===== src/rtl/exposure_sequencer.sv =====
// Frame controller for the pixel array: erase while idle, expose for a clamped
// latched time, then two row-readout phases with centred ADC strobes.
module exposure_sequencer #(
  parameter int EXP_W    = 5,
  parameter int EXP_MIN  = 2,
  parameter int EXP_MAX  = 30,
  parameter int RD_PHASE = 5
) (
  input  logic             clk,
  input  logic             reset,
  input  logic             init,
  input  logic [EXP_W-1:0] ex_time,
  output logic             erase,
  output logic             expose,
  output logic             nre_1,
  output logic             nre_2,
  output logic             adc,
  output logic             busy,
  output logic             done
);

  typedef enum logic [1:0] {IDLE, EXPOSE, READ1, READ2} state_t;

  localparam logic [EXP_W-1:0] MIN_L   = EXP_W'(EXP_MIN);
  localparam logic [EXP_W-1:0] MAX_L   = EXP_W'(EXP_MAX);
  localparam logic [EXP_W-1:0] PH_LAST = EXP_W'(RD_PHASE - 1);
  localparam logic [EXP_W-1:0] ADC_HI  = EXP_W'(RD_PHASE - 2);

  state_t           state_reg, state_next;
  logic [EXP_W-1:0] cnt_reg, cnt_next;
  logic [EXP_W-1:0] ex_clamped;
  logic             done_next;
  logic             adc_next;

  always_comb begin
    ex_clamped = ex_time;
    if (ex_time < MIN_L)
      ex_clamped = MIN_L;
    else if (ex_time > MAX_L)
      ex_clamped = MAX_L;
  end

  always_comb begin
    state_next = state_reg;
    cnt_next   = cnt_reg;
    done_next  = 1'b0;
    case (state_reg)
      IDLE: begin
        if (init) begin
          cnt_next   = ex_clamped;
          state_next = EXPOSE;
        end
      end
      EXPOSE: begin
        if (cnt_reg == EXP_W'(1)) begin
          cnt_next   = PH_LAST;
          state_next = READ1;
        end else begin
          cnt_next = cnt_reg - EXP_W'(1);
        end
      end
      READ1: begin
        if (cnt_reg == '0) begin
          cnt_next   = PH_LAST;
          state_next = READ2;
        end else begin
          cnt_next = cnt_reg - EXP_W'(1);
        end
      end
      READ2: begin
        if (cnt_reg == '0) begin
          state_next = IDLE;
          done_next  = 1'b1;
        end else begin
          cnt_next = cnt_reg - EXP_W'(1);
        end
      end
      default: state_next = IDLE;
    endcase
  end

  // The phase index counts up while cnt counts down; the strobe window is
  // symmetric, so it maps directly onto cnt in 1..RD_PHASE-2.
  assign adc_next = ((state_next == READ1) || (state_next == READ2)) &&
                    (cnt_next != '0) && (cnt_next <= ADC_HI);

  // Outputs are registered from the next state so they line up with it.
  always_ff @(posedge clk) begin
    if (reset) begin
      state_reg <= IDLE;
      cnt_reg   <= '0;
      erase     <= 1'b1;
      expose    <= 1'b0;
      nre_1     <= 1'b1;
      nre_2     <= 1'b1;
      adc       <= 1'b0;
      busy      <= 1'b0;
      done      <= 1'b0;
    end else begin
      state_reg <= state_next;
      cnt_reg   <= cnt_next;
      erase     <= (state_next == IDLE);
      expose    <= (state_next == EXPOSE);
      nre_1     <= (state_next != READ1);
      nre_2     <= (state_next != READ2);
      adc       <= adc_next;
      busy      <= (state_next != IDLE);
      done      <= done_next;
    end
  end

endmodule


===== config.mk =====
export PLATFORM = ihp-sg13g2
export DESIGN_NAME = exposure_sequencer
export DESIGN_NICKNAME = d
export VERILOG_FILES = /design/src/rtl/exposure_sequencer.sv
export SDC_FILE = /design/constraint.sdc
export NUM_CORES = 1
export LEC_CHECK = 0
export BUFFER_PORTS_ARGS = -buffer_cell sg13g2_buf_2
export CAP_MARGIN = 20
export CORE_AREA = 25 25 88 91
export CTS_BUF_LIST = sg13g2_buf_8
export DETAILED_ROUTE_END_ITERATION = 10
export DIE_AREA = 0 0 113 116
export PLACE_DENSITY_LB_ADDON = 0.25
export RECOVER_POWER = 100
export SLEW_MARGIN = 40
export SYNTH_ARGS = -nofsm -noshare
export SYNTH_HDL_FRONTEND = slang
export SYNTH_SLANG_ARGS = --single-unit

===== constraint.sdc =====
create_clock -name clk -period 1.86 [get_ports clk]
set_input_delay 0.279 -clock clk [delete_from_list [all_inputs] [get_ports clk]]
set_output_delay 0.279 -clock clk [all_outputs]
set_load 0.01 [all_outputs]

==> flow_metrics.env, run 1 <==
export IMPL_multi_input_area_um2=682
export IMPL_end_kind="register"
export IMPL_initial_core_util_pct=35.8
export IMPL_area_growth_pct=18.4
export IMPL_cp_arrival_ps=1260
export IMPL_synthFlopType="dfrbpq_1"
export IMPL_drtIter0Drc=53
export IMPL_nWellTaps=0
export IMPL_drv_fanout=0
export IMPL_ys_ff_latch=14
export IMPL_path_max_fanout=7
export IMPL_yosys_area_top_type="dfrbpq_1"
export IMPL_hold_path_class="in2reg"
export IMPL_syn_cell_area_um2=1440
export IMPL_max_freq_mhz=807
export IMPL_port_buffers=14
export IMPL_layout_drive_gt1_share_pct=9.92
export IMPL_synth_seq_area_share_pct=47.7
export IMPL_synth_top_area_share_pct=47.7
export IMPL_ys_types=30
export IMPL_ir_worst_vdd_uv=1370
export IMPL_fin_nets=131
export IMPL_critical_path_class="reg2reg"
export IMPL_rsz0062_at_grt="false"
export IMPL_wirelength_um=2520
export IMPL_drt_first_pass_iters=4
export IMPL_largest_reg_flops=5
export IMPL_synth_simple_gate_area_share_pct=34.1
export IMPL_vias=711
export IMPL_cts_sinks=14
export IMPL_period_share_pct=66.6
export IMPL_wl_per_cell_um=20.9
export IMPL_dr_wl_metal3_um=1000
export IMPL_grt_antenna_before_repair=0
export IMPL_cts_max_path_buffers=2
export IMPL_rows=17
export IMPL_grt_use_total_pct=2.80
export IMPL_tns_ps=0
export IMPL_syn_inst=91
export IMPL_synth_xor_area_share_pct=2.02
export IMPL_clkTransAtPathRegs_ps=30
export IMPL_syn_avg_cell_area_um2=15.8
export IMPL_period_minus_slack_ps=1240
export IMPL_die_area_um2=13100
export IMPL_synth_compound_area_share_pct=10.9
export IMPL_cts_root_buffer="buf_8"
export IMPL_grt_overflow=0
export IMPL_tightest_slew_ps=210
export IMPL_grtUsagemetal3_pct=4.12
export IMPL_grt_busiest_layer="Metal2"
export IMPL_grt_first_pass_wirelength_um=4020
export IMPL_grt_max_degree=9
export IMPL_postCtsSetupBuffers=0
export IMPL_htreeDepth=1
export IMPL_grt_pass1_vias=676
export IMPL_die_y_um=116
export IMPL_ys_top_cells_by_area="dfrbpq_1 (48%), nand2_1 (4.5%), a21oi_1 (4.4%), nor2_1 (4.0%), or3_1 (3.5%)"
export IMPL_drv_cap=0
export IMPL_synth_comb_area_leader="simple AND/OR/NAND/NOR gates"
export IMPL_seq_area_um2=686
export IMPL_metal4_usage_pct=0
export IMPL_ys_top_cells_by_count="dfrbpq_1 (14), nand2_1 (9), nor2_1 (8)"
export IMPL_fill_cells=262
export IMPL_metal2_usage_pct=7.42
export IMPL_ant_nets=0
export IMPL_gp_congestion=0.485
export IMPL_ios=15
export IMPL_power_density_nw_per_um2=438
export IMPL_clkLatencyLatePin_ps=130
export IMPL_wl_metal2_um=1440
export IMPL_setup_viol=0
export IMPL_final_core_util_pct=42.4
export IMPL_startpoint_type="register"
export IMPL_cts_resized=0
export IMPL_outcome="finished, final reports clean"
export IMPL_p_leak_nw=150
export IMPL_hold_violations=0
export IMPL_synth_mux_area_share_pct=1.26
export IMPL_fin_worst_skew_ps=2.00
export IMPL_ctsHoldBuffers=0
export IMPL_yosysMostFrequentCell="dfrbpq_1"
export IMPL_core_um2=4010
export IMPL_cts_buffers=3
export IMPL_cts_tree="built"
export IMPL_fp_dieW_um=113
export IMPL_required_ps=1880
export IMPL_vias_per_cell=5.88
export IMPL_relSlewSlack_pct=91.6
export IMPL_slew_viol_final=0
export IMPL_num_antenna_cells=0
export IMPL_drc_errors=0
export IMPL_route_metal4_wl_um=81
export IMPL_dpl_hpwl_um=2010
export IMPL_yosys_warnings=1
-- logic make-up (layout without fill, tap and decap cells) --
group,after synthesis,count (layout)
DFF,14,14
buffers and inverters,7,24
other,1,14
xor gates and xnor gates,2,2
muxes,1,1
and+or+nand+nor,51,51
AOI/OAI and AO/OA,15,15
-- where the power goes --
part | switching (mW) | internal [mW] | total (mW)
logic | 0.0592 | 0.0503 | 0.110
registers | 0.0190 | 0.430 | 0.449
clock network | 0.0672 | 0.119 | 0.186
-- worst max-delay path, cell delays in order (launching register included) --
cell and delay, ps:
dfrbpq_1 250, buf_1 170, nor2_1 130, and2_1 130, a221oi_1 210, nand3_1 130
and4_1 120
-- final cells by class --
| type | count | share of cell area, % |
|---|---|---|
| inverters | 3 | 1.07 |
| repair buffers | 18 | 8.42 |
| clock buffers | 3 | 4.16 |
| flip-flops and latches | 14 | 40.3 |
| multi-input cells | 69 | 40.1 |
| tie cells | 14 | 5.97 |
-- cells in the final DEF (no fill, tap or decap), types with 3 or more instances in the layout --
cell type	count
or3_1	4
buf_2	7
tiehi	14
nor2_1	9
buf_8	3
a21oi_1	7
or2_1	3
buf_1	11
nand3_1	3
nor3_1	5
dfrbpq_1	14
nor4_1	4
and2_1	4
o21ai_1	4
nand2_1	9
nor2b_1	3
-- metrics by stage --
step	hold slack [ps]	power (mW)	instance area, um2	instances	setup WS (ps)
after floorplan	347	0.533	1530	104	806
after global placement	368	0.565	1650	118	611
after detailed placement	370	0.564	1650	118	663
after CTS	298	0.753	1730	121	675
after global routing	303	0.776	1700	121	506
final	298	0.745	1700	121	621
-- metal layers --
| layer | part of all wire, % | up-vias |
|---|---|---|
| Metal1 | - | 378 |
| Metal5 | 0.079 | - |
| Metal4 | 3.2 | 2 |
| Metal3 | 40 | 23 |
| Metal2 | 57 | 308 |
-- path summary, 6_finish.rpt --
check                                from                      end  slack [ps]  cells after the start
setup / recovery  state_reg[0]$_SDFF_PP0_           adc$_SDFF_PP0_         620                      6
hold / removal                      reset  state_reg[0]$_SDFF_PP0_         300                      2
setup reg to reg  state_reg[0]$_SDFF_PP0_           adc$_SDFF_PP0_         620                      6
hold reg to reg   state_reg[0]$_SDFF_PP0_          done$_SDFF_PP0_         380                      2
(Power assumes the default switching activity.)
==> inputs of run 2 (changes only) <==
==> constraint.sdc (replaced) <==
create_clock -name clk -period 1.3 [get_ports clk]
set_input_delay 0.195 -clock clk [delete_from_list [all_inputs] [get_ports clk]]
set_output_delay 0.195 -clock clk [all_outputs]
set_load 0.01 [all_outputs]
==> run 2 against run 1 <==
Compared with the run above:
- via count shrank 0.56%
- worst setup slack got worse by 510 ps
- count of clock-buffer cells in the layout unchanged
- critical path type unchanged
- critical endpoint unchanged
- highest routed layer is now Metal4
==> flow_metrics.env, run 2 (same netlist as run 1, synthesis figures left out) <==
export IMPL_outcome="finished, final reports clean"
export IMPL_die_area_um2=13100
export IMPL_setup_viol=0
export IMPL_wl_per_cell_um=22.5
export IMPL_cts_root_buffer="buf_8"
export IMPL_wirelength_um=2740
export IMPL_die_y_um=116
export IMPL_dpl_hpwl_um=2180
export IMPL_grt_overflow=0
export IMPL_cp_arrival_ps=1200
export IMPL_critical_path_class="reg2reg"
export IMPL_end_kind="register"
export IMPL_drv_fanout=0
export IMPL_vias_per_cell=5.80
export IMPL_grt_pass1_vias=693
export IMPL_area_growth_pct=18.9
export IMPL_relSlewSlack_pct=90.7
export IMPL_tightest_slew_ps=234
export IMPL_reg2reg_depth=5
export IMPL_vias=707
export IMPL_num_antenna_cells=0
export IMPL_drc_errors=0
export IMPL_nWellTaps=0
export IMPL_tns_ps=0
export IMPL_grt_max_degree=9
export IMPL_max_freq_mhz=845
export IMPL_grt_use_total_pct=3.17
export IMPL_ant_nets=0
export IMPL_postCtsSetupBuffers=0
export IMPL_grt_antenna_before_repair=0
export IMPL_period_minus_slack_ps=1180
export IMPL_fp_dieW_um=113
export IMPL_rsz0062_at_grt="false"
export IMPL_clkTransAtPathRegs_ps=30
export IMPL_slew_viol_final=0
export IMPL_fill_cells=267
export IMPL_ir_worst_vdd_uv=2640
export IMPL_hold_violations=0
export IMPL_core_um2=4010
export IMPL_r2r_slack_ps=120
export IMPL_cts_resized=0
export IMPL_required_ps=1310
export IMPL_cts_tree="built"
export IMPL_ctsHoldBuffers=0
export IMPL_drv_cap=0
export IMPL_power_density_nw_per_um2=630
export IMPL_ios=15
export IMPL_startpoint_type="register"
export IMPL_gp_congestion=0.488
export IMPL_p_leak_nw=147
export IMPL_drt_first_pass_iters=4
export IMPL_worstHoldPathCells=2
export IMPL_worst_hold_slack_ps=239
export IMPL_path_max_fanout=7
export IMPL_hold_path_class="in2reg"
export IMPL_period_share_pct=91.1
export IMPL_clkLatencyLatePin_ps=130
export IMPL_fin_worst_skew_ps=4.05
export IMPL_grt_first_pass_wirelength_um=4450
export IMPL_mostFrequentLayoutCells="dfrbpq_1 (14), tiehi (14), buf_1 (12), nand2_1 (9), nor2_1 (9)"
export IMPL_initial_core_util_pct=35.8
export IMPL_layout_drive_gt1_share_pct=9.84
export IMPL_cts_max_path_buffers=2
export IMPL_port_buffers=14
export IMPL_cts_buffers=3
export IMPL_cts_sinks=14
export IMPL_fin_nets=132
export IMPL_final_core_util_pct=42.6
export IMPL_drtIter0Drc=139
export IMPL_largest_reg_flops=5
export IMPL_rows=17
export IMPL_htreeDepth=1
==> run 2: changes by cell type in the layout (fill, tap and decap cells not counted) <==
cell	previous run	this run
buf_1	11	12
==> run 2: stage by stage <==
stage | power (mW) | cell area (um2) | setup WS [ps] | cells
6_report | 1.08 | 1710 | 116 | 122
5_1_grt | 1.13 | 1710 | 11.3 | 122
4_1_cts | 1.09 | 1730 | 139 | 122
3_5_place_dp | 0.812 | 1660 | 154 | 119
3_3_place_gp | 0.811 | 1660 | 187 | 119
2_1_floorplan | 0.763 | 1530 | 246 | 104
==> run 2: layout make-up <==
| cell class | count | area (um2) | area share, % |
|---|---|---|---|
| clock buffers | 3 | 70.8 | 4.14 |
| inverters | 3 | 18.1 | 1.06 |
| flip-flops and latches | 14 | 686 | 40.1 |
| multi-input cells | 69 | 682 | 39.9 |
| repair buffers | 19 | 151 | 8.81 |
| tie cells | 14 | 102 | 5.94 |
==> run 2: path summary, 6_finish.rpt <==
kind	start	to
min	reset	cnt_reg[4]$_SDFF_PP0_
max	cnt_reg[0]$_SDFF_PP0_	adc$_SDFF_PP0_
max reg2reg	cnt_reg[0]$_SDFF_PP0_	adc$_SDFF_PP0_
min reg2reg	state_reg[0]$_SDFF_PP0_	done$_SDFF_PP0_
==> run 2: layer usage <==
layer | routed length (um) | GRT usage [%] | vias to the layer above
Metal3 | 1030 | 4.23 | 30
Metal4 | 199 | 0 | 0
Metal2 | 1510 | 8.93 | 297
Metal1 | - | - | 380
Metal5 | 0 | 0 | -
==> run 2: worst max-delay path, cell delays in order (launching register included) <==
cell and delay (ps):
dfrbpq_1 230, or4_1 300, xor2_1 100, a221oi_1 100, nor4_1 180, and4_1 170
==> run 2: power by group <==
group / switching, mW / total, mW / internal, mW
sequential: 0.0243 / 0.639 / 0.615
clock: 0.0998 / 0.270 / 0.170
combinational: 0.0939 / 0.167 / 0.0734
==> inputs of run 3 (changes only) <==
--- a/config.mk
+++ b/config.mk
@@ -9,6 +9,7 @@
 export CAP_MARGIN = 20
 export CORE_AREA = 25 25 88 91
 export CTS_BUF_LIST = sg13g2_buf_8
+export CTS_CLUSTER_SIZE = 4
 export DETAILED_ROUTE_END_ITERATION = 10
 export DIE_AREA = 0 0 113 116
 export PLACE_DENSITY_LB_ADDON = 0.25
==> constraint.sdc (replaced) <==
create_clock -name clk -period 1.39 [get_ports clk]
set_input_delay 0.2085 -clock clk [delete_from_list [all_inputs] [get_ports clk]]
set_output_delay 0.2085 -clock clk [all_outputs]
set_load 0.01 [all_outputs]
==> run 3 against run 2 <==
Compared with the run above:
- register-to-register slack better by 100 ps
- non-clock buffer count did not move
- sequential power down 6.1%
- critical endpoint unchanged
- global-route usage fell by 0.22 points
- wire length fell by 6.5%
- clock power shrank 7.4%
- worst setup slack improved by 100 ps
- worst hold slack improved by 10 ps
- highest routed layer unchanged
- via count grew 2.1%
- die area is the same
- power is 7.3% lower
==> flow_metrics.env, run 3 (same netlist as run 1, synthesis figures left out) <==
export IMPL_outcome="finished, final reports clean"
export IMPL_cp_top_family="simple AND/OR/NAND/NOR gates"
export IMPL_grt_max_degree=9
export IMPL_max_freq_mhz=852
export IMPL_initial_core_util_pct=35.8
export IMPL_crit_buf_inv=0
export IMPL_ant_nets=0
export IMPL_ios=15
export IMPL_cts_resized=0
export IMPL_hold_violations=0
export IMPL_fp_dieW_um=113
export IMPL_cts_sinks=14
export IMPL_p_leak_nw=149
export IMPL_end_kind="register"
export IMPL_period_minus_slack_ps=1170
export IMPL_wirelength_um=2560
export IMPL_die_area_um2=13100
export IMPL_grt_pass1_vias=723
export IMPL_fill_cells=265
export IMPL_cp_arrival_ps=1180
export IMPL_clkTransAtPathRegs_ps=30
export IMPL_nWellTaps=0
export IMPL_cts_max_path_buffers=2
export IMPL_clkLatencyLatePin_ps=130
export IMPL_drv_fanout=0
export IMPL_startpoint_type="register"
export IMPL_ir_worst_vdd_uv=3630
export IMPL_grt_use_total_pct=2.95
export IMPL_tns_ps=0
export IMPL_hold_path_class="in2reg"
export IMPL_tightest_slew_ps=211
export IMPL_die_y_um=116
export IMPL_dpl_hpwl_um=2110
export IMPL_period_share_pct=84.5
export IMPL_grt_antenna_before_repair=0
export IMPL_drtIter0Drc=100
export IMPL_drc_errors=0
export IMPL_setup_viol=0
export IMPL_cts_tree="built"
export IMPL_grt_first_pass_wirelength_um=4350
export IMPL_fin_worst_skew_ps=0.796
export IMPL_fin_nets=132
export IMPL_vias=722
export IMPL_cts_root_buffer="buf_8"
export IMPL_relSlewSlack_pct=91.6
export IMPL_layout_drive_gt1_share_pct=9.84
export IMPL_seq_area_um2=686
export IMPL_largest_reg_flops=5
export IMPL_grt_overflow=0
export IMPL_num_antenna_cells=0
export IMPL_multi_input_area_um2=682
export IMPL_area_growth_pct=18.9
export IMPL_critical_path_class="reg2reg"
export IMPL_path_cells="or4_1 > xor2_1 > a221oi_1 > nor4_1 > and4_1"
export IMPL_power_density_nw_per_um2=584
export IMPL_drv_cap=0
export IMPL_required_ps=1400
export IMPL_gp_congestion=0.488
export IMPL_critPathMaxStageDelay_ps=290
export IMPL_slowest_stage="or4_1"
export IMPL_wl_per_cell_um=21.0
export IMPL_rows=17
export IMPL_vias_per_cell=5.92
export IMPL_ctsHoldBuffers=0
export IMPL_drt_first_pass_iters=4
export IMPL_core_um2=4010
export IMPL_mostFrequentLayoutCells="dfrbpq_1 (14), tiehi (14), buf_1 (12), nand2_1 (9), nor2_1 (9)"
export IMPL_instances_no_fill=122
export IMPL_finalPower_uw=998
export IMPL_htreeDepth=1
export IMPL_dp_cells=119
export IMPL_path_max_fanout=7
export IMPL_cts_buffers=3
export IMPL_postCtsSetupBuffers=0
export IMPL_port_buffers=14
export IMPL_rsz0062_at_grt="false"
export IMPL_slew_viol_final=0
==> run 3: cell type report <==
type	count	area share, %
clock buffers	3	4.14
inverters	3	1.06
multi-input cells	69	39.9
flip-flops and latches	14	40.1
tie cells	14	5.94
repair buffers	19	8.81
==> run 3: metrics by stage <==
stage	setup WS (ps)	hold slack (ps)	utilization, %	area [um2]
finish	216	250	42.6	1710
global route	116	262	42.6	1710
CTS	205	245	43.2	1730
detailed placement	220	372	41.4	1660
global placement	236	378	41.4	1660
floorplan	336	277	-	1530
==> run 3: path summary, 6_finish.rpt <==
path	start	endpoint	slack [ps]	depth (start not counted)
worst max-delay path	cnt_reg[0]$_SDFF_PP0_	adc$_SDFF_PP0_	220	5
worst min-delay path	reset	state_reg[0]$_SDFF_PP0_	250	2
worst max register to register	cnt_reg[0]$_SDFF_PP0_	adc$_SDFF_PP0_	220	5
worst min register to register	state_reg[0]$_SDFF_PP0_	done$_SDFF_PP0_	370	2
==> run 3: where the power goes <==
| group | switching (mW) | internal (mW) |
|---|---|---|
| logic | 0.0803 | 0.0677 |
| clock network | 0.0909 | 0.159 |
| registers | 0.0246 | 0.575 |
==> run 3: routing by layer <==
metal	vias to the layer above	track usage, %	wire length, um
Metal3	30	4.00	993
Metal4	0	0.105	156
Metal1	382	-	-
Metal2	310	8.12	1410
Metal5	-	0	0
